The PDK used here is IHP SG13G2 with a modified .lib file: the timing, capacitance and power values were changed, while the .lef, .gds and wire RC files are unchanged. All results below are for the modified .lib, and differ from what the original PDK gives.

`src/rtl/lane_serializer.sv`:
```
// lane_serializer: multi-lane frame serializer, optional even-parity bit per word via LANE_SER_PARITY_EN
module lane_serializer #(
  parameter int DATA_WIDTH = 32,
  parameter int DATA_DEPTH = 4,
  parameter int DIV_WIDTH  = 8,
  parameter int LANES      = 2
) (
  input  logic                             clk,
  input  logic                             rst,
  input  logic                             in_valid,
  output logic                             in_ready,
  input  logic [DATA_DEPTH*DATA_WIDTH-1:0] in_data,
  input  logic [DIV_WIDTH-1:0]             cfg_div,
  input  logic [$clog2(DATA_WIDTH)-1:0]    cfg_width,
  input  logic [$clog2(DATA_DEPTH)-1:0]    cfg_depth,
  input  logic                             cfg_msb_first,
  input  logic                             abort,
  output logic [LANES-1:0]                 ser_out,
  output logic [LANES-1:0]                 ser_en,
  output logic                             busy,
  output logic                             done
);
  localparam int WW = $clog2(DATA_WIDTH);
  localparam int DW = $clog2(DATA_DEPTH);
`ifdef LANE_SER_PARITY_EN
  localparam int BW = WW + 1;
`else
  localparam int BW = WW;
`endif
  typedef enum logic [1:0] {IDLE, SHIFT, DONE} state_t;
  state_t                           st;
  logic [DATA_DEPTH*DATA_WIDTH-1:0] data_r;
  logic [DIV_WIDTH-1:0]             div_r, div_c;
  logic [WW-1:0]                    width_r;
  logic [DW-1:0]                    depth_r, slot_c, last_slot;
  logic                             msb_r;
  logic [BW-1:0]                    bit_c, last_bit;
  logic [WW-1:0]                    bi;
  assign last_slot = DW'(int'(depth_r) / LANES);
`ifdef LANE_SER_PARITY_EN
  logic [DATA_WIDTH-1:0] mask;
  assign last_bit = {1'b0, width_r} + 1'b1;
  assign mask = {DATA_WIDTH{1'b1}} >> ~width_r;
`else
  assign last_bit = width_r;
`endif
  assign in_ready = (st == IDLE) && !rst;
  assign busy = st == SHIFT;
  assign done = st == DONE;
  assign bi = msb_r ? width_r - bit_c[WW-1:0] : bit_c[WW-1:0];
  for (genvar l = 0; l < LANES; l++) begin : g_lane
    logic [31:0]           idx;
    logic [DATA_WIDTH-1:0] w;
    logic                  en, b;
    assign idx = 32'(int'(slot_c) * LANES + l);
    assign en = (st == SHIFT) && (idx <= 32'(depth_r));
    assign w = data_r[int'(idx[DW-1:0]) * DATA_WIDTH +: DATA_WIDTH];
`ifdef LANE_SER_PARITY_EN
    assign b = (bit_c == last_bit) ? ^(w & mask) : w[bi];
`else
    assign b = w[bi];
`endif
    assign ser_en[l] = en;
    assign ser_out[l] = en & b;
  end
  always_ff @(posedge clk) begin
    if (rst) begin
      st <= IDLE;
      div_c <= '0;
      bit_c <= '0;
      slot_c <= '0;
    end else begin
      case (st)
        IDLE: if (in_valid) begin
          st <= SHIFT;
          data_r <= in_data;
          div_r <= cfg_div;
          width_r <= cfg_width;
          depth_r <= cfg_depth;
          msb_r <= cfg_msb_first;
          div_c <= '0;
          bit_c <= '0;
          slot_c <= '0;
        end
        SHIFT: if (abort) st <= IDLE;
        else if (div_c == div_r) begin
          div_c <= '0;
          bit_c <= (bit_c == last_bit) ? '0 : bit_c + 1'b1;
          if (bit_c == last_bit) begin
            slot_c <= (slot_c == last_slot) ? '0 : slot_c + 1'b1;
            if (slot_c == last_slot) st <= DONE;
          end
        end else div_c <= div_c + 1'b1;
        default: st <= IDLE;
      endcase
    end
  end
endmodule

```
`config.mk`:
```
export PLATFORM = ihp-sg13g2
export DESIGN_NAME = lane_serializer
export DESIGN_NICKNAME = d
export VERILOG_FILES = /design/src/rtl/lane_serializer.sv
export SDC_FILE = /design/constraint.sdc
export NUM_CORES = 1
export LEC_CHECK = 0
export BUFFER_PORTS_ARGS = -buffer_cell sg13g2_buf_4
export CORE_UTILIZATION = 39
export DETAILED_ROUTE_END_ITERATION = 7
export GPL_TIMING_DRIVEN = 0
export LIB_FILES = /design/modified/sg13g2_stdcell_typ_1p20V_25C.lib
export PLACE_DENSITY = 0.6
export SETUP_SLACK_MARGIN = 0.5
export SYNTH_ARGS = -nofsm -noshare
export SYNTH_HDL_FRONTEND = slang
export SYNTH_SLANG_ARGS = --single-unit
```
`constraint.sdc`:
```
create_clock -name clk -period 3.2 [get_ports clk]
set_input_delay 0.64 -clock clk [delete_from_list [all_inputs] [get_ports clk]]
set_output_delay 0.64 -clock clk [all_outputs]
set_load 0.005 [all_outputs]
```
`ihp-sg13g2_excerpts/config.mk`:
```
# Some lines of ihp-sg13g2/config.mk
# A value set with ?= is a default, which the design's own settings replace.
export DONT_USE_CELLS += \
sg13g2_lgcp_1 \
sg13g2_sighold \
sg13g2_slgcp_1 \
sg13g2_dfrbp_2
export IO_PLACER_V ?= Metal2
export IO_PLACER_H ?= Metal3
export MIN_ROUTING_LAYER    ?= Metal2
export MAX_ROUTING_LAYER    ?= Metal5
```
`ihp-sg13g2_excerpts/tech.lef`:
```
# Some lines of ihp-sg13g2/lef/sg13g2_tech.lef
LAYER Metal2
  TYPE ROUTING ;
  DIRECTION VERTICAL ;
  PITCH 0.48 ;
  WIDTH 0.20 ;
END Metal2
LAYER Metal3
  TYPE ROUTING ;
  DIRECTION HORIZONTAL ;
  PITCH 0.42 ;
  WIDTH 0.20 ;
END Metal3
LAYER Metal4
  TYPE ROUTING ;
  DIRECTION VERTICAL ;
  PITCH 0.48 ;
  WIDTH 0.20 ;
END Metal4
LAYER Metal5
  TYPE ROUTING ;
  DIRECTION HORIZONTAL ;
  PITCH 0.42 ;
  WIDTH 0.20 ;
END Metal5
# Some lines of ihp-sg13g2/lef/sg13g2_stdcell.lef
SITE CoreSite
  CLASS CORE ;
  SIZE 0.48 BY 3.78 ;
END CoreSite
```
`ihp-sg13g2_excerpts/setRC.tcl`:
```
# Some lines of ihp-sg13g2/setRC.tcl
# Resistance in kohm and capacitance in pF, per um of wire. Final timing uses extracted values instead.
set_layer_rc -layer Metal2 -resistance 2.53519E-03 -capacitance 1.69121E-04
set_layer_rc -layer Metal3 -resistance 1.54329E-03 -capacitance 1.82832E-04
set_layer_rc -layer Metal4 -resistance 6.31424E-04 -capacitance 1.66454E-04
set_layer_rc -layer Metal5 -resistance 6.84051E-04 -capacitance 8.57431E-05
set_wire_rc -signal -resistance 2.07259E-03 -capacitance 1.73072E-04
set_wire_rc -clock -resistance 2.48603E-03 -capacitance 1.44812E-04
```
`ihp-sg13g2_excerpts/modified/cells.lib`:
```
/* modified .lib: these are not the original PDK's values */
/* An excerpt, not the whole library; the values are the modified ones that the flow read. Cells:
   for some kinds of gate, the type with the most total area after synthesis (run 1). Some cells of
   the worst setup path after synthesis (run 1) are included. Delay tables are given for some arcs
   of that path, cut to the rows and columns near its slews and loads. Of an arc's conditions, only
   those that set its delay on the path are kept. The other tables are samples, cut to their first
   index points. Other cells, attributes and tables are omitted. */
/* /design/modified/sg13g2_stdcell_typ_1p20V_25C.lib (modified) */
library (sg13g2_stdcell_typ_1p20V_25C) {
  delay_model : table_lookup;
  capacitive_load_unit (1,pf);
  leakage_power_unit : "1pW";
  time_unit : "1ns";
  voltage_unit : "1V";
  nom_voltage : 1.2;
  power_lut_template (POWER_7x7ds1) {
    variable_1 : input_transition_time;
    variable_2 : total_output_net_capacitance;
  }
  lu_table_template (TIMING_DELAY_7x7ds1) {
    variable_1 : input_net_transition;
    variable_2 : total_output_net_capacitance;
  }
  power_lut_template (passive_POWER_7x1ds1) {
    variable_1 : input_transition_time;
  }
  cell (sg13g2_a221oi_1) {
    area : 14.5152;
    cell_leakage_power : 184.692;
    pin (Y) {
      direction : "output";
      function : "!((A1*A2)+(B1*B2)+C1)";
      max_capacitance : 0.3;
      timing () {
        related_pin : "A2";
        timing_sense : negative_unate;
        timing_type : combinational;
        when : "(A1 * B1 * !B2 * !C1)";
        cell_rise (TIMING_DELAY_7x7ds1) {
          index_1 ("0.0186, 0.0966, 0.174");
          index_2 ("0.001, 0.0234");
          values ( \
            "0.111504, 0.299182", \
            "0.139955, 0.328815", \
            "0.159283, 0.350829" \
          );
        }
      }
    }
    pin (A1) {
      direction : "input";
      capacitance : 0.00382685;
    }
    pin (A2) {
      direction : "input";
      capacitance : 0.00387319;
    }
    pin (B1) {
      direction : "input";
      capacitance : 0.00377264;
    }
    pin (B2) {
      direction : "input";
      capacitance : 0.00389656;
    }
    pin (C1) {
      direction : "input";
      capacitance : 0.00368411;
    }
  }
  cell (sg13g2_and2_1) {
    area : 9.072;
    cell_leakage_power : 140.362;
    pin (X) {
      direction : "output";
      function : "(A*B)";
      max_capacitance : 0.3;
      timing () {
        related_pin : "A";
        timing_sense : positive_unate;
        timing_type : combinational;
        cell_rise (TIMING_DELAY_7x7ds1) {
          index_1 ("0.0186, 0.0966, 0.174");
          index_2 ("0.001, 0.0234, 0.039");
          values ( \
            "0.053701, 0.109416, 0.144816", \
            "0.0797746, 0.136278, 0.171616", \
            "0.0968849, 0.154058, 0.189579" \
          );
        }
      }
    }
    pin (A) {
      direction : "input";
      capacitance : 0.00315277;
    }
    pin (B) {
      direction : "input";
      capacitance : 0.00314479;
    }
  }
  cell (sg13g2_buf_1) {
    area : 7.2576;
    cell_leakage_power : 76.1187;
    pin (X) {
      direction : "output";
      function : "A";
      max_capacitance : 0.3;
      internal_power () {
        related_pin : "A";
        rise_power (POWER_7x7ds1) {
          index_1 ("0.0186, 0.0966");
          index_2 ("0.001, 0.0234");
          values ( \
            "0.00725731, 0.00777801", \
            "0.00691267, 0.00733947" \
          );
        }
      }
    }
    pin (A) {
      direction : "input";
      capacitance : 0.00294241;
    }
  }
  cell (sg13g2_buf_4) {
    area : 14.5152;
    pin (X) {
      direction : "output";
      function : "A";
      max_capacitance : 1.2;
      timing () {
        related_pin : "A";
        timing_sense : positive_unate;
        timing_type : combinational;
        cell_rise (TIMING_DELAY_7x7ds1) {
          index_1 ("0.0186, 0.0966, 0.174");
          index_2 ("0.001, 0.0936, 0.156");
          values ( \
            "0.0963733, 0.199202, 0.259072", \
            "0.153084, 0.257521, 0.31708", \
            "0.193214, 0.301014, 0.360343" \
          );
        }
      }
    }
    pin (A) {
      direction : "input";
      capacitance : 0.00481279;
    }
  }
  cell (sg13g2_dfrbpq_1) {
    area : 48.9888;
    cell_leakage_power : 643.25;
    pin (Q) {
      direction : "output";
      function : "IQ";
      max_capacitance : 0.3;
      timing () {
        related_pin : "CLK";
        timing_sense : non_unate;
        timing_type : rising_edge;
        cell_rise (TIMING_DELAY_7x7ds1) {
          index_1 ("0.0186, 0.0966");
          index_2 ("0.001, 0.0234");
          values ( \
            "0.206332, 0.292454", \
            "0.255926, 0.342807" \
          );
        }
      }
    }
    pin (CLK) {
      direction : "input";
      capacitance : 0.00243732;
      internal_power () {
        rise_power (passive_POWER_7x1ds1) {
          index_1 ("0.0186, 0.0966, 0.174");
          values ( \
            "0.0125934, 0.012153, 0.0121831" \
          );
        }
      }
    }
    pin (D) {
      direction : "input";
      capacitance : 0.00124927;
    }
    pin (RESET_B) {
      direction : "input";
      capacitance : 0.00447626;
    }
    ff (IQ,IQN) {
      clear : "RESET_B'";
      clocked_on : "CLK";
      next_state : "D";
    }
  }
  cell (sg13g2_inv_1) {
    area : 5.4432;
    cell_leakage_power : 64.8933;
    pin (Y) {
      direction : "output";
      function : "!(A)";
      max_capacitance : 0.3;
      timing () {
        related_pin : "A";
        timing_sense : negative_unate;
        timing_type : combinational;
        cell_rise (TIMING_DELAY_7x7ds1) {
          index_1 ("0.0186, 0.0966");
          index_2 ("0.001, 0.0234, 0.039");
          values ( \
            "0.0176856, 0.0730113, 0.110198", \
            "0.0342567, 0.109546, 0.148214" \
          );
        }
      }
    }
    pin (A) {
      direction : "input";
      capacitance : 0.00252336;
    }
  }
  cell (sg13g2_mux2_1) {
    area : 18.144;
    cell_leakage_power : 214.315;
    pin (X) {
      direction : "output";
      function : "(!S*A0)+(S*A1)";
      max_capacitance : 0.3;
      timing () {
        related_pin : "S";
        timing_sense : negative_unate;
        timing_type : combinational;
        when : "(A0 * !A1)";
        cell_fall (TIMING_DELAY_7x7ds1) {
          index_1 ("0.0966, 0.174, 0.3294");
          index_2 ("0.001, 0.0234");
          values ( \
            "0.185751, 0.257037", \
            "0.208727, 0.279885", \
            "0.241685, 0.312944" \
          );
        }
      }
      internal_power () {
        related_pin : "S";
        rise_power (POWER_7x7ds1) {
          index_1 ("0.0186, 0.0966");
          index_2 ("0.001, 0.0234");
          values ( \
            "0.0110737, 0.011538", \
            "0.0109622, 0.011403" \
          );
        }
      }
    }
    pin (A0) {
      direction : "input";
      capacitance : 0.00319763;
    }
    pin (A1) {
      direction : "input";
      capacitance : 0.0033173;
    }
    pin (S) {
      direction : "input";
      capacitance : 0.00580786;
    }
  }
  cell (sg13g2_nand2_1) {
    area : 7.2576;
    cell_leakage_power : 88.5577;
    pin (Y) {
      direction : "output";
      function : "!(A*B)";
      max_capacitance : 0.3;
    }
    pin (A) {
      direction : "input";
      capacitance : 0.00279935;
    }
    pin (B) {
      direction : "input";
      capacitance : 0.00288878;
    }
  }
  cell (sg13g2_nand4_1) {
    area : 10.8864;
    pin (Y) {
      direction : "output";
      function : "!(A*B*C*D)";
      max_capacitance : 0.3;
      timing () {
        related_pin : "D";
        timing_sense : negative_unate;
        timing_type : combinational;
        cell_fall (TIMING_DELAY_7x7ds1) {
          index_1 ("0.0186, 0.0966, 0.174");
          index_2 ("0.001, 0.0234, 0.039");
          values ( \
            "0.0738311, 0.232192, 0.341261", \
            "0.0968267, 0.258087, 0.367477", \
            "0.112585, 0.278958, 0.388827" \
          );
        }
      }
    }
    pin (A) {
      direction : "input";
      capacitance : 0.0027849;
    }
    pin (B) {
      direction : "input";
      capacitance : 0.00292003;
    }
    pin (C) {
      direction : "input";
      capacitance : 0.0029382;
    }
    pin (D) {
      direction : "input";
      capacitance : 0.00290936;
    }
  }
  cell (sg13g2_nor2_1) {
    area : 7.2576;
    cell_leakage_power : 61.3634;
    pin (Y) {
      direction : "output";
      function : "!(A+B)";
      max_capacitance : 0.3;
    }
    pin (A) {
      direction : "input";
      capacitance : 0.00334475;
    }
    pin (B) {
      direction : "input";
      capacitance : 0.00321097;
    }
  }
  cell (sg13g2_nor2b_2) {
    area : 12.7008;
    pin (Y) {
      direction : "output";
      function : "!(A+!B_N)";
      max_capacitance : 0.6;
      timing () {
        related_pin : "B_N";
        timing_sense : positive_unate;
        timing_type : combinational;
        cell_rise (TIMING_DELAY_7x7ds1) {
          index_1 ("0.0186, 0.0966");
          index_2 ("0.001, 0.0468");
          values ( \
            "0.0722727, 0.196863", \
            "0.107257, 0.231957" \
          );
        }
      }
    }
    pin (A) {
      direction : "input";
      capacitance : 0.00623882;
    }
    pin (B_N) {
      direction : "input";
      capacitance : 0.00294852;
    }
  }
  cell (sg13g2_o21ai_1) {
    area : 9.072;
    cell_leakage_power : 173.497;
    pin (Y) {
      direction : "output";
      function : "!((A1+A2)*B1)";
      max_capacitance : 0.3;
      timing () {
        related_pin : "B1";
        timing_sense : negative_unate;
        timing_type : combinational;
        when : "(!A1 * A2)";
        cell_rise (TIMING_DELAY_7x7ds1) {
          index_1 ("0.0186, 0.0966, 0.174");
          index_2 ("0.001, 0.0234");
          values ( \
            "0.0408896, 0.162026", \
            "0.0779875, 0.229719", \
            "0.0975192, 0.286182" \
          );
        }
      }
    }
    pin (A1) {
      direction : "input";
      capacitance : 0.0043493;
    }
    pin (A2) {
      direction : "input";
      capacitance : 0.00430937;
    }
    pin (B1) {
      direction : "input";
      capacitance : 0.00414042;
    }
  }
  cell (sg13g2_or4_1) {
    area : 14.5152;
    cell_leakage_power : 153.895;
    pin (X) {
      direction : "output";
      function : "(A+B+C+D)";
      max_capacitance : 0.3;
      timing () {
        related_pin : "A";
        timing_sense : positive_unate;
        timing_type : combinational;
        cell_rise (TIMING_DELAY_7x7ds1) {
          index_1 ("0.0186, 0.0966, 0.174");
          index_2 ("0.001, 0.0234, 0.039");
          values ( \
            "0.0655235, 0.133075, 0.175935", \
            "0.107311, 0.174714, 0.217588", \
            "0.136187, 0.204788, 0.247506" \
          );
        }
      }
    }
    pin (A) {
      direction : "input";
      capacitance : 0.00251021;
    }
    pin (B) {
      direction : "input";
      capacitance : 0.00242224;
    }
    pin (C) {
      direction : "input";
      capacitance : 0.00239046;
    }
    pin (D) {
      direction : "input";
      capacitance : 0.00231082;
    }
  }
  cell (sg13g2_tiehi) {
    area : 7.2576;
    cell_leakage_power : 47.0335;
    pin (L_HI) {
      direction : "output";
      function : "1";
    }
  }
  cell (sg13g2_xnor2_1) {
    area : 14.5152;
    pin (Y) {
      direction : "output";
      function : "!(A^B)";
      max_capacitance : 0.3;
      timing () {
        related_pin : "B";
        timing_sense : non_unate;
        timing_type : combinational;
        cell_rise (TIMING_DELAY_7x7ds1) {
          index_1 ("0.0186, 0.0966");
          index_2 ("0.001, 0.0234");
          values ( \
            "0.0622248, 0.237877", \
            "0.0995796, 0.285414" \
          );
        }
      }
    }
    pin (A) {
      direction : "input";
      capacitance : 0.00500339;
    }
    pin (B) {
      direction : "input";
      capacitance : 0.0045286;
    }
  }
  cell (sg13g2_xor2_1) {
    area : 14.5152;
    cell_leakage_power : 238.414;
    pin (X) {
      direction : "output";
      function : "(A^B)";
      max_capacitance : 0.3;
    }
    pin (A) {
      direction : "input";
      capacitance : 0.00511329;
    }
    pin (B) {
      direction : "input";
      capacitance : 0.00457069;
    }
  }
}
```
The following results are with the modified .lib, not the original.
======== The excerpt's cells in the synthesized netlist (run 1) ========
instances and area
  library cell      number  total area (um2)
  dfrbpq_1          161     7887.2
  mux2_1            169     3066.3
  buf_1             30      217.7
  nor2_1            30      217.7
  xor2_1            14      203.2
  nand2_1           25      181.4
  xnor2_1           12      174.2
  inv_1             30      163.3
  nand4_1           11      119.8
  a221oi_1          6       87.1
  o21ai_1           8       72.6
  and2_1            7       63.5
  buf_4             3       43.5
  or4_1             3       43.5
  nor2b_2           1       12.7
  tiehi             1       7.3
  other types (19)  100     1821.4
  total             611     14382.5

======== Worst setup path after synthesis (run 1), arc by arc ========
No wires, ideal clock.
start of the path
  path type ............................... reg2out
  clock arrival at the launching flip-flop .. 0.0000 ns
arc by arc
  library cell  timing arc  transitions   input transition (ns)  fanout  load (pF)  cell delay (ns)  arrival at the output (ns)
  dfrbpq_1      CLK to Q    rise to rise  0.0000                 1       0.0113     0.2341           0.2341
  buf_8         A to X      rise to rise  0.0749                 8       0.0316     0.1296           0.3637
  nor2b_2       B_N to Y    rise to rise  0.0430                 5       0.0205     0.1363           0.5001
  mux2_1        S to X      rise to fall  0.1002                 1       0.0045     0.1980           0.6981
  xnor2_1       B to Y      fall to rise  0.0430                 1       0.0050     0.1060           0.8040
  buf_4         A to X      rise to rise  0.1002                 6       0.0398     0.1988           1.0028
  buf_4         A to X      rise to rise  0.0793                 10      0.0585     0.2051           1.2080
  mux4_1        S1 to X     rise to fall  0.1019                 1       0.0033     0.1633           1.3713
  mux2_1        A1 to X     fall to fall  0.0552                 1       0.0038     0.1310           1.5023
  a221oi_1      A2 to Y     fall to rise  0.0413                 1       0.0030     0.1368           1.6391
  nand4_1       D to Y      rise to fall  0.1018                 1       0.0040     0.1197           1.7588
  o21ai_1       B1 to Y     fall to rise  0.0764                 1       0.0050     0.0941           1.8529
at the end point
  data arrival time ....................... 1.8529 ns
  data required time ...................... 2.5600 ns
  slack ................................... 0.7071 ns

The following results are with the modified .lib, not the original.
==> results of run 1 <==
## worst max path at each step
stage,slack [ns],from,endpoint,cells past startpoint
after floorplan,0.71,bit_c[0]$_SDFFE_PP0P_,ser_out[0],11
after global placement,0.08,bit_c[0]$_SDFFE_PP0P_,ser_out[1],11
after detailed placement,-0.71,bit_c[0]$_SDFFE_PP0P_,ser_out[0],15
after CTS,-0.44,bit_c[0]$_SDFFE_PP0P_,ser_out[0],15
after global routing,-0.55,bit_c[0]$_SDFFE_PP0P_,ser_out[1],12
final,-0.38,bit_c[0]$_SDFFE_PP0P_,ser_out[1],12
## state kept, by name, indices dropped and copies added, names as in the netlist
name	count
bit_c	5
data_r	128
depth_r	2
div_c	8
div_r	8
last_bit	5
msb_r	1
slot_c	2
st	2
## cells in the final DEF (no fill, tap or decap), types with 7 or more instances in the layout
master    count
buf_8        40
buf_2        14
inv_1        31
dfrbpq_1    159
nor3_1        7
mux4_1       26
buf_16       20
xnor2_1      12
buf_4       159
xor2_1       14
nor2b_1       8
tiehi       161
o21ai_1       8
nand3_1       8
and2_1        7
a22oi_1       7
nand2_1      25
mux2_1      169
nand4_1      11
nand2b_1      9
buf_1        56
nor2_1       30
## repair_timing
item,CTS,global route
setup endpoints to repair,52,51
pin swaps,7,5
resized for setup,32,5
setup buffers,9,9
hold buffers,0,0
## per-stage QoR
stage               power [mW]  utilization, %  hold slack (ns)  cells  TNS (ns)
global placement          4.79            49.1            0.385    925         0
global route              7.75            54.9            0.189   1022     -1.10
CTS                       7.54            54.7            0.186   1013    -0.867
floorplan                 4.45               -            0.347    771         0
finish                    7.50            54.9            0.237   1022    -0.753
detailed placement        4.82            49.7            0.386    954     -2.18
## report_power, final
group / switching [mW] / total [mW] / internal (mW)
sequential: 0.131 / 3.69 / 3.56
clock: 0.718 / 2.62 / 1.91
combinational: 0.406 / 1.19 / 0.785
## area by class of cell
class                   instances  area share, %
plain buffers                  39           2.08
flip-flops and latches        161           39.7
clock inverters                 1         0.0274
tie cells                     161           5.88
inverters                      30          0.822
multi-input cells             380           29.9
clock buffers                  49           7.57
repair buffers                201           14.0
## routing by layer
| layer | share of wire, % | vias up | GRT usage (%) | routed length (um) |
|---|---|---|---|---|
| Metal2 | 53 | 2299 | 18.6 | 15900 |
| Metal4 | 0.84 | 0 | 0 | 251 |
| Metal3 | 46 | 40 | 13.1 | 13600 |
| Metal5 | 0 | - | 0 | 0 |
| Metal1 | - | 3010 | - | - |
## worst max-delay path, cell delays in order, from the launching register on
cell	delay, ns
dfrbpq_2	0.25
buf_8	0.11
nand2b_2	0.05
buf_8	0.11
o21ai_1	0.28
mux2_2	0.27
o21ai_1	0.18
buf_2	0.21
and2_1	0.15
a221oi_1	0.10
a21o_1	0.12
o21ai_1	0.27
buf_4	0.25
## cells by family (layout without fill, tap and decap cells)
logic type	Yosys count	count (layout)	share of synthesized area (%)
buf+inv	69	320	3.73
flops	161	161	54.8
simple gates	130	130	8.25
mux	196	196	28.3
other cells	1	161	0.0505
xor+xnor	26	26	2.62
compound gates	28	28	2.16
## cell usage after synthesis (3+ instances only)
| cell type | count |
|---|---|
| a22oi_1 | 7 |
| dfrbpq_1 | 161 |
| and4_1 | 4 |
| nand4_1 | 11 |
| nor3_1 | 7 |
| nand3_1 | 8 |
| mux2_1 | 169 |
| mux4_1 | 26 |
| and2_1 | 7 |
| buf_4 | 3 |
| buf_1 | 30 |
| nand2b_1 | 9 |
| a21oi_1 | 4 |
| o21ai_1 | 8 |
| a221oi_1 | 6 |
| buf_8 | 4 |
| nor2_1 | 30 |
| or4_1 | 3 |
| a21o_1 | 3 |
| inv_1 | 30 |
| xor2_1 | 14 |
| nand3b_1 | 5 |
| nor4_1 | 4 |
| xnor2_1 | 12 |
| nand2_1 | 25 |
| nor2b_1 | 8 |
==> summary.txt, run 1 <==
Pwr
  • Leak pwr: between 900 and 1000 nW
  • PD cells: ~380 mW/mm^2
  • Max VDD drop: just over 5 mV

Timing
  • Pins Over Slew Limit: 0
  • Max Clk Rate: approximately 280 MHz
  • Setup violators final: 2
  • Min setup slack post-route: -0.378 ns
  • Period utilisation layout: 112%
  • Clock skew: 0.00353 ns
  • Worst-Margin Slew: 0.459 ns
  • Max-fanout violation count: 1
  • Final Hold Fails: 0
  • Min Tclk post-route: approximately 3.6 ns
  • Slew headroom: between 80% and 90%
  • Unrepaired setup endpoints after global routing: yes

Critical path
  • CP Data Arrival Time: 2.94 ns
  • Crit-path max FO: 5
  • Worst R2R Setup Slack: between 0.7 and 0.8 ns
  • Worst r2r src: st[0]$_SDFFE_PP0P_
  • Setup crit end kind: output pin
  • Reg-to-reg endpoint: data_r[100]$_DFFE_PP_
  • Crit Path Category: reg -> out
  • Required @ worst endpoint: about 2.6 ns
  • Worst reg2reg path depth: 9
  • CP Launch Type: register

Route
  • First-pass iteration count of the detailed router: 4
  • Routed len/inst: around 29 um
  • Antenna-violating nets left: 0
  • Drc violations: 0
  • Detailed Route WL: between 20000 and 30000 um
  • DR iter-0 viols: approximately 190
  • DR vias/cell: around 5.2
  • Via count: around 5.3k

Global route
  • Largest net degree at the start of global routing: 17
  • Vias in the first global route: 6067
  • First-pass GRT wire length: 44200 um
  • Overflow after GRT: 0
  • GRT Total Usage: 7.80%
  • Initial antenna violation count: 0

Synthesis
  • Ranking of synthesized cells by area: dfrbpq_1, mux2_1, mux4_1
  • Share of the synthesized area in the top cell type: about 55%
  • Yosys warns: 1
  • Synth area leader: dfrbpq_1
  • Yosys cell types: 35
  • Synthesized area: around 0.014 mm^2
  • Sequential share of the synthesized area: between 50% and 60%
  • Synth Register Bits: ~160
  • Syn avg cell area: around 24 um^2
  • Dominant synthesized flop cell: dfrbpq_1
  • Post-Synthesis Cells: 611

CTS
  • CTS root buf: buf_8
  • Clk sink count: 161
  • Clock tree buffer depth: 3
  • Clock Pin Slew Worst Setup and Hold Paths: about 0.030 ns
  • CTS buffer count: 49
  • Max H-tree Level: 5
  • TritonCTS clock tree: done
  • Skew-Pair Late Insertion Delay: slightly below 0.6 ns

Die
  • FP Rows: 50
  • Initial core utilization: 39.7%
  • Tap Count: 0
  • Die width: ~230 um
  • Io pins: approximately 160
  • Die ar.: ~0.052 mm^2
  • Die H: about 230 um
  • Core region area: 0.0362 mm^2

Final layout
  • Layout cell share with drive strength beyond 1: a little under a quarter
  • Seq. cell area: roughly 0.0079 mm^2
  • Antenna diodes: 0
  • Multi-input gate area: just under 0.006 mm^2
  • P&R area growth vs syn: 38.2%
  • Net count, final: around 1.2k
  • Fillers: between 1.5k and 2k
  • Post-route cell area: 0.0199 mm^2

Placement
  • DP Area: 0.0180 mm^2
  • IO Port Bufs: approximately 150
  • Place WS: -0.713 ns
  • DP HPWL: 24000 um
  • Global placement routability congestion: between 0.5 and 0.6

Min path
  • Hold path cells: 2
  • Hold Path Origin: abort
  • Hold Path Sink: st[1]$_SDFFE_PP0P_
  • Min-delay worst type: in -> reg

Job
  • Max cap viols: 0

Outcome
  • Status: complete, but fails checks
  • Failing checks: fanout limit, setup timing
Power figures use the tool's default switching activity.
==> run 2, diff against run 1 <==
--- a/config.mk
+++ b/config.mk
@@ -8,3 +8,3 @@
 export BUFFER_PORTS_ARGS = -buffer_cell sg13g2_buf_4
-export CORE_UTILIZATION = 39
+export CORE_UTILIZATION = 40
 export DETAILED_ROUTE_END_ITERATION = 7
@@ -12,3 +12,2 @@
 export LIB_FILES = /design/modified/sg13g2_stdcell_typ_1p20V_25C.lib
-export PLACE_DENSITY = 0.6
 export SETUP_SLACK_MARGIN = 0.5
--- a/constraint.sdc
+++ b/constraint.sdc
@@ -3,2 +3,2 @@
 set_output_delay 0.64 -clock clk [all_outputs]
-set_load 0.005 [all_outputs]
+set_load 0.02 [all_outputs]
The following results are with the modified .lib, not the original.
==> run 2 against run 1 <==
  * The run still ends with fanout limit, setup timing unresolved
  * Setup slack got worse by 0.082 ns
  * Critical path depth is 1 higher
  * Routed wire length is 0.34% higher
  * Utilization grew 1.8 points
  * Combinational power about the same
  * Hold slack lost 0.0034 ns
  * Die area is 2.1% lower
  * Via count is 0.88% higher
  * Clock skew increased by 0.0018 ns
  * Cell area about the same
  * Register-to-register slack better by 0.06 ns
  * Clock power hardly changed
  * Highest routed layer unchanged
==> summary.txt, run 2 (same netlist as run 1, synthesis figures left out) <==
Outcome
  • Status: complete, but fails checks (unchanged)
  • Failing checks: fanout limit, setup timing (unchanged)

CTS
  • Skew-Pair Late Insertion Delay: 0.59 ns (about the same)
  • Clock tree buffer depth: 3 (unchanged)
  • CTS root buf: buf_8 (unchanged)
  • Max H-tree Level: 5 (unchanged)
  • TritonCTS clock tree: done (unchanged)
  • Clock Pin Slew Worst Setup and Hold Paths: 0.04 ns (was 0.03 ns)
  • CTS hold repair buffers: 0 (unchanged)
  • Clk sink count: 161 (unchanged)
  • CTS buffer count: 49 (unchanged)

Route
  • Antenna-violating nets left: 0 (unchanged)
  • First-pass iteration count of the detailed router: 4 (unchanged)
  • Drc violations: 0 (unchanged)
  • DR vias/cell: 5.29 (was 5.23)
  • Detailed Route WL: 29800 um (was 29700 um)
  • Via count: 5396 (was 5349)
  • DR iter-0 viols: 265 (was 191)
  • Routed len/inst: 29.2 um (was 29.1 um)

Critical path
  • CP Launch Type: register (unchanged)
  • Setup crit end kind: output pin (unchanged)
  • Required @ worst endpoint: 2.56 ns (about the same)
  • Crit-path max FO: 8 (was 5)
  • Crit Path Category: reg -> out (unchanged)
  • CP cell instances: buf_1, buf_4, inv_1, or4_1, nand3_1, o21ai_1, buf_2, buf_1, a221oi_1, a221oi_1, a21o_1, o21ai_1, buf_4 (was buf_8, nand2b_2, buf_8, o21ai_1, mux2_2, o21ai_1, buf_2, and2_1, a221oi_1, a21o_1, o21ai_1, buf_4)
  • CP max-delay cell: dfrbpq_1 (was o21ai_1)
  • CP Data Arrival Time: 3.02 ns (was 2.94 ns)
  • Worst R2R Setup Slack: 0.82 ns (was 0.76 ns)
  • Max stage delay on crit path: 0.31 ns (was 0.28 ns)

Final layout
  • Layout cell share with drive strength beyond 1: 24.4% (was 23.5%)
  • Biggest regs: data_r: 128 flops, div_c: 8 flops, div_r: 8 flops (unchanged)
  • Most common cell after layout, fill and taps aside: mux2_1 (unchanged)
  • Fillers: 1839 (was 1913)
  • Top reg by flops: data_r (unchanged)
  • Leading cell types in the layout, fill and taps excluded: mux2_1, buf_4, tiehi, dfrbpq_1, buf_1 (was mux2_1, tiehi, buf_4, dfrbpq_1, buf_1)
  • Largest register FFs: 128 (unchanged)
  • Post-route cell area: 0.0199 mm^2 (about the same)
  • P&R area growth vs syn: 38.0% (was 38.2%)
  • Antenna diodes: 0 (unchanged)
  • Net count, final: 1170 (was 1171)

Die
  • Die width: 225 um (was 227 um)
  • Die ar.: 0.0505 mm^2 (was 0.0515 mm^2)
  • Initial core utilization: 41.1% (was 39.7%)
  • Die H: 225 um (was 227 um)
  • Tap Count: 0 (unchanged)
  • FP Rows: 49 (was 50)
  • Io pins: 155 (unchanged)
  • Core region area: 0.0350 mm^2 (was 0.0362 mm^2)

Global route
  • Largest net degree at the start of global routing: 17 (unchanged)
  • Overflow after GRT: 0 (unchanged)
  • Metal2 Use GR: 19.9% (was 18.6%)
  • Vias in the first global route: 6136 (was 6067)
  • Metal3 Use GR: 13.0% (was 13.1%)
  • Top Usage Layer GRT: Metal2 (unchanged)
  • First-pass GRT wire length: 45100 um (was 44200 um)
  • GRT Total Usage: 8.07% (was 7.80%)
  • Metal4 usage: 0.199% (was 0%)
  • Initial antenna violation count: 0 (unchanged)

Timing
  • Final Hold Fails: 0 (unchanged)
  • Worst-Margin Slew: 0.474 ns (was 0.459 ns)
  • Max Clk Rate: 273 MHz (was 279 MHz)
  • Period utilisation layout: 114% (was 112%)
  • Worst Hold Slack: 0.234 ns (was 0.237 ns)
  • Min setup slack post-route: -0.460 ns (was -0.378 ns)
  • Max-fanout violation count: 1 (unchanged)
  • Unrepaired setup endpoints after global routing: yes (unchanged)
  • Clock skew: 0.00537 ns (was 0.00353 ns)
  • Min Tclk post-route: 3.66 ns (was 3.58 ns)
  • Setup violators final: 2 (unchanged)
  • Pins Over Slew Limit: 0 (unchanged)
  • Post-Route Setup TNS: -0.879 ns (was -0.753 ns)
  • Slew headroom: 81.1% (was 81.7%)

Pwr
  • Max VDD drop: 4.00 mV (was 5.05 mV)
  • Total power: 7.50 mW (about the same)
  • Leak pwr: 927 nW (was 990 nW)
  • PD cells: 378 mW/mm^2 (about the same)

Placement
  • DP Area: 0.0180 mm^2 (unchanged)
  • Global placement routability congestion: 0.517 (was 0.521)
  • DP HPWL: 23900 um (was 24000 um)
  • IO Port Bufs: 154 (unchanged)

Job
  • Max cap viols: 0 (unchanged)

Min path
  • Min-delay worst type: in -> reg (unchanged)
-- run 2: changes by cell type in the layout (fill, tap and decap cells not counted) --
cell / before / now
nor2b_2: 1 / 2
buf_2: 14 / 19
buf_4: 159 / 163
buf_8: 40 / 39
and2_2: 0 / 1
and2_1: 7 / 6
buf_1: 56 / 48
nor2b_1: 8 / 7
buf_16: 20 / 19
-- run 2: through the flow --
step           std cells  setup slack, ns  utilization, %
5_1_grt             1021           -0.727            56.7
4_1_cts             1017           -0.502            56.5
3_3_place_gp         925          -0.0402            50.8
3_5_place_dp         954           -0.793            51.4
6_report            1021           -0.460            56.7
2_1_floorplan        771            0.558               -
-- run 2: report_power, final --
group          internal [mW]  total, mW  switching, mW
logic                  0.780       1.19          0.412
clock network           1.91       2.62          0.716
registers               3.56       3.69          0.132
-- run 2: layout make-up --
class,instances,area (um^2),share of cell area (%)
buffer,39,432,2.18
clock buffer,49,1500,7.58
clock inverter,1,5.44,0.0274
inverter,30,163,0.823
multi-input combinational,380,5960,30.0
sequential,161,7890,39.7
tie,161,1170,5.89
timing repair buffer,200,2730,13.8
-- run 2: critical path, delay by kind of cell (launching register included) --
family	cells	cell delay (ns)
flops	1	0.31
compound gates	5	0.86
simple gates	2	0.27
buf+inv	6	1.01
-- run 2: worst paths after layout --
| path | start | endpoint | depth (start not counted) |
|---|---|---|---|
| setup / recovery | last_bit[1]$_DFFE_PP_ | ser_out[1] | 13 |
| hold / removal | abort | st[1]$_SDFFE_PP0P_ | 2 |
| setup reg to reg | st[0]$_SDFFE_PP0P_ | data_r[104]$_DFFE_PP_ | 9 |
| hold reg to reg | st[1]$_SDFFE_PP0P_ | st[0]$_SDFFE_PP0P_ | 1 |
-- run 2: what timing repair did --
item / 4_1_cts / 5_1_grt
gates resized for setup: 33 / 13
endpoints found under the setup margin: 52 / 50
pin swaps: 9 / 6
setup buffers: 13 / 4
-- run 2: metal layers --
layer / part of all wire (%) / wire length, um
Metal4: 1.2 / 346
Metal5: 0 / 0
Metal3: 45 / 13500
Metal2: 54 / 16100
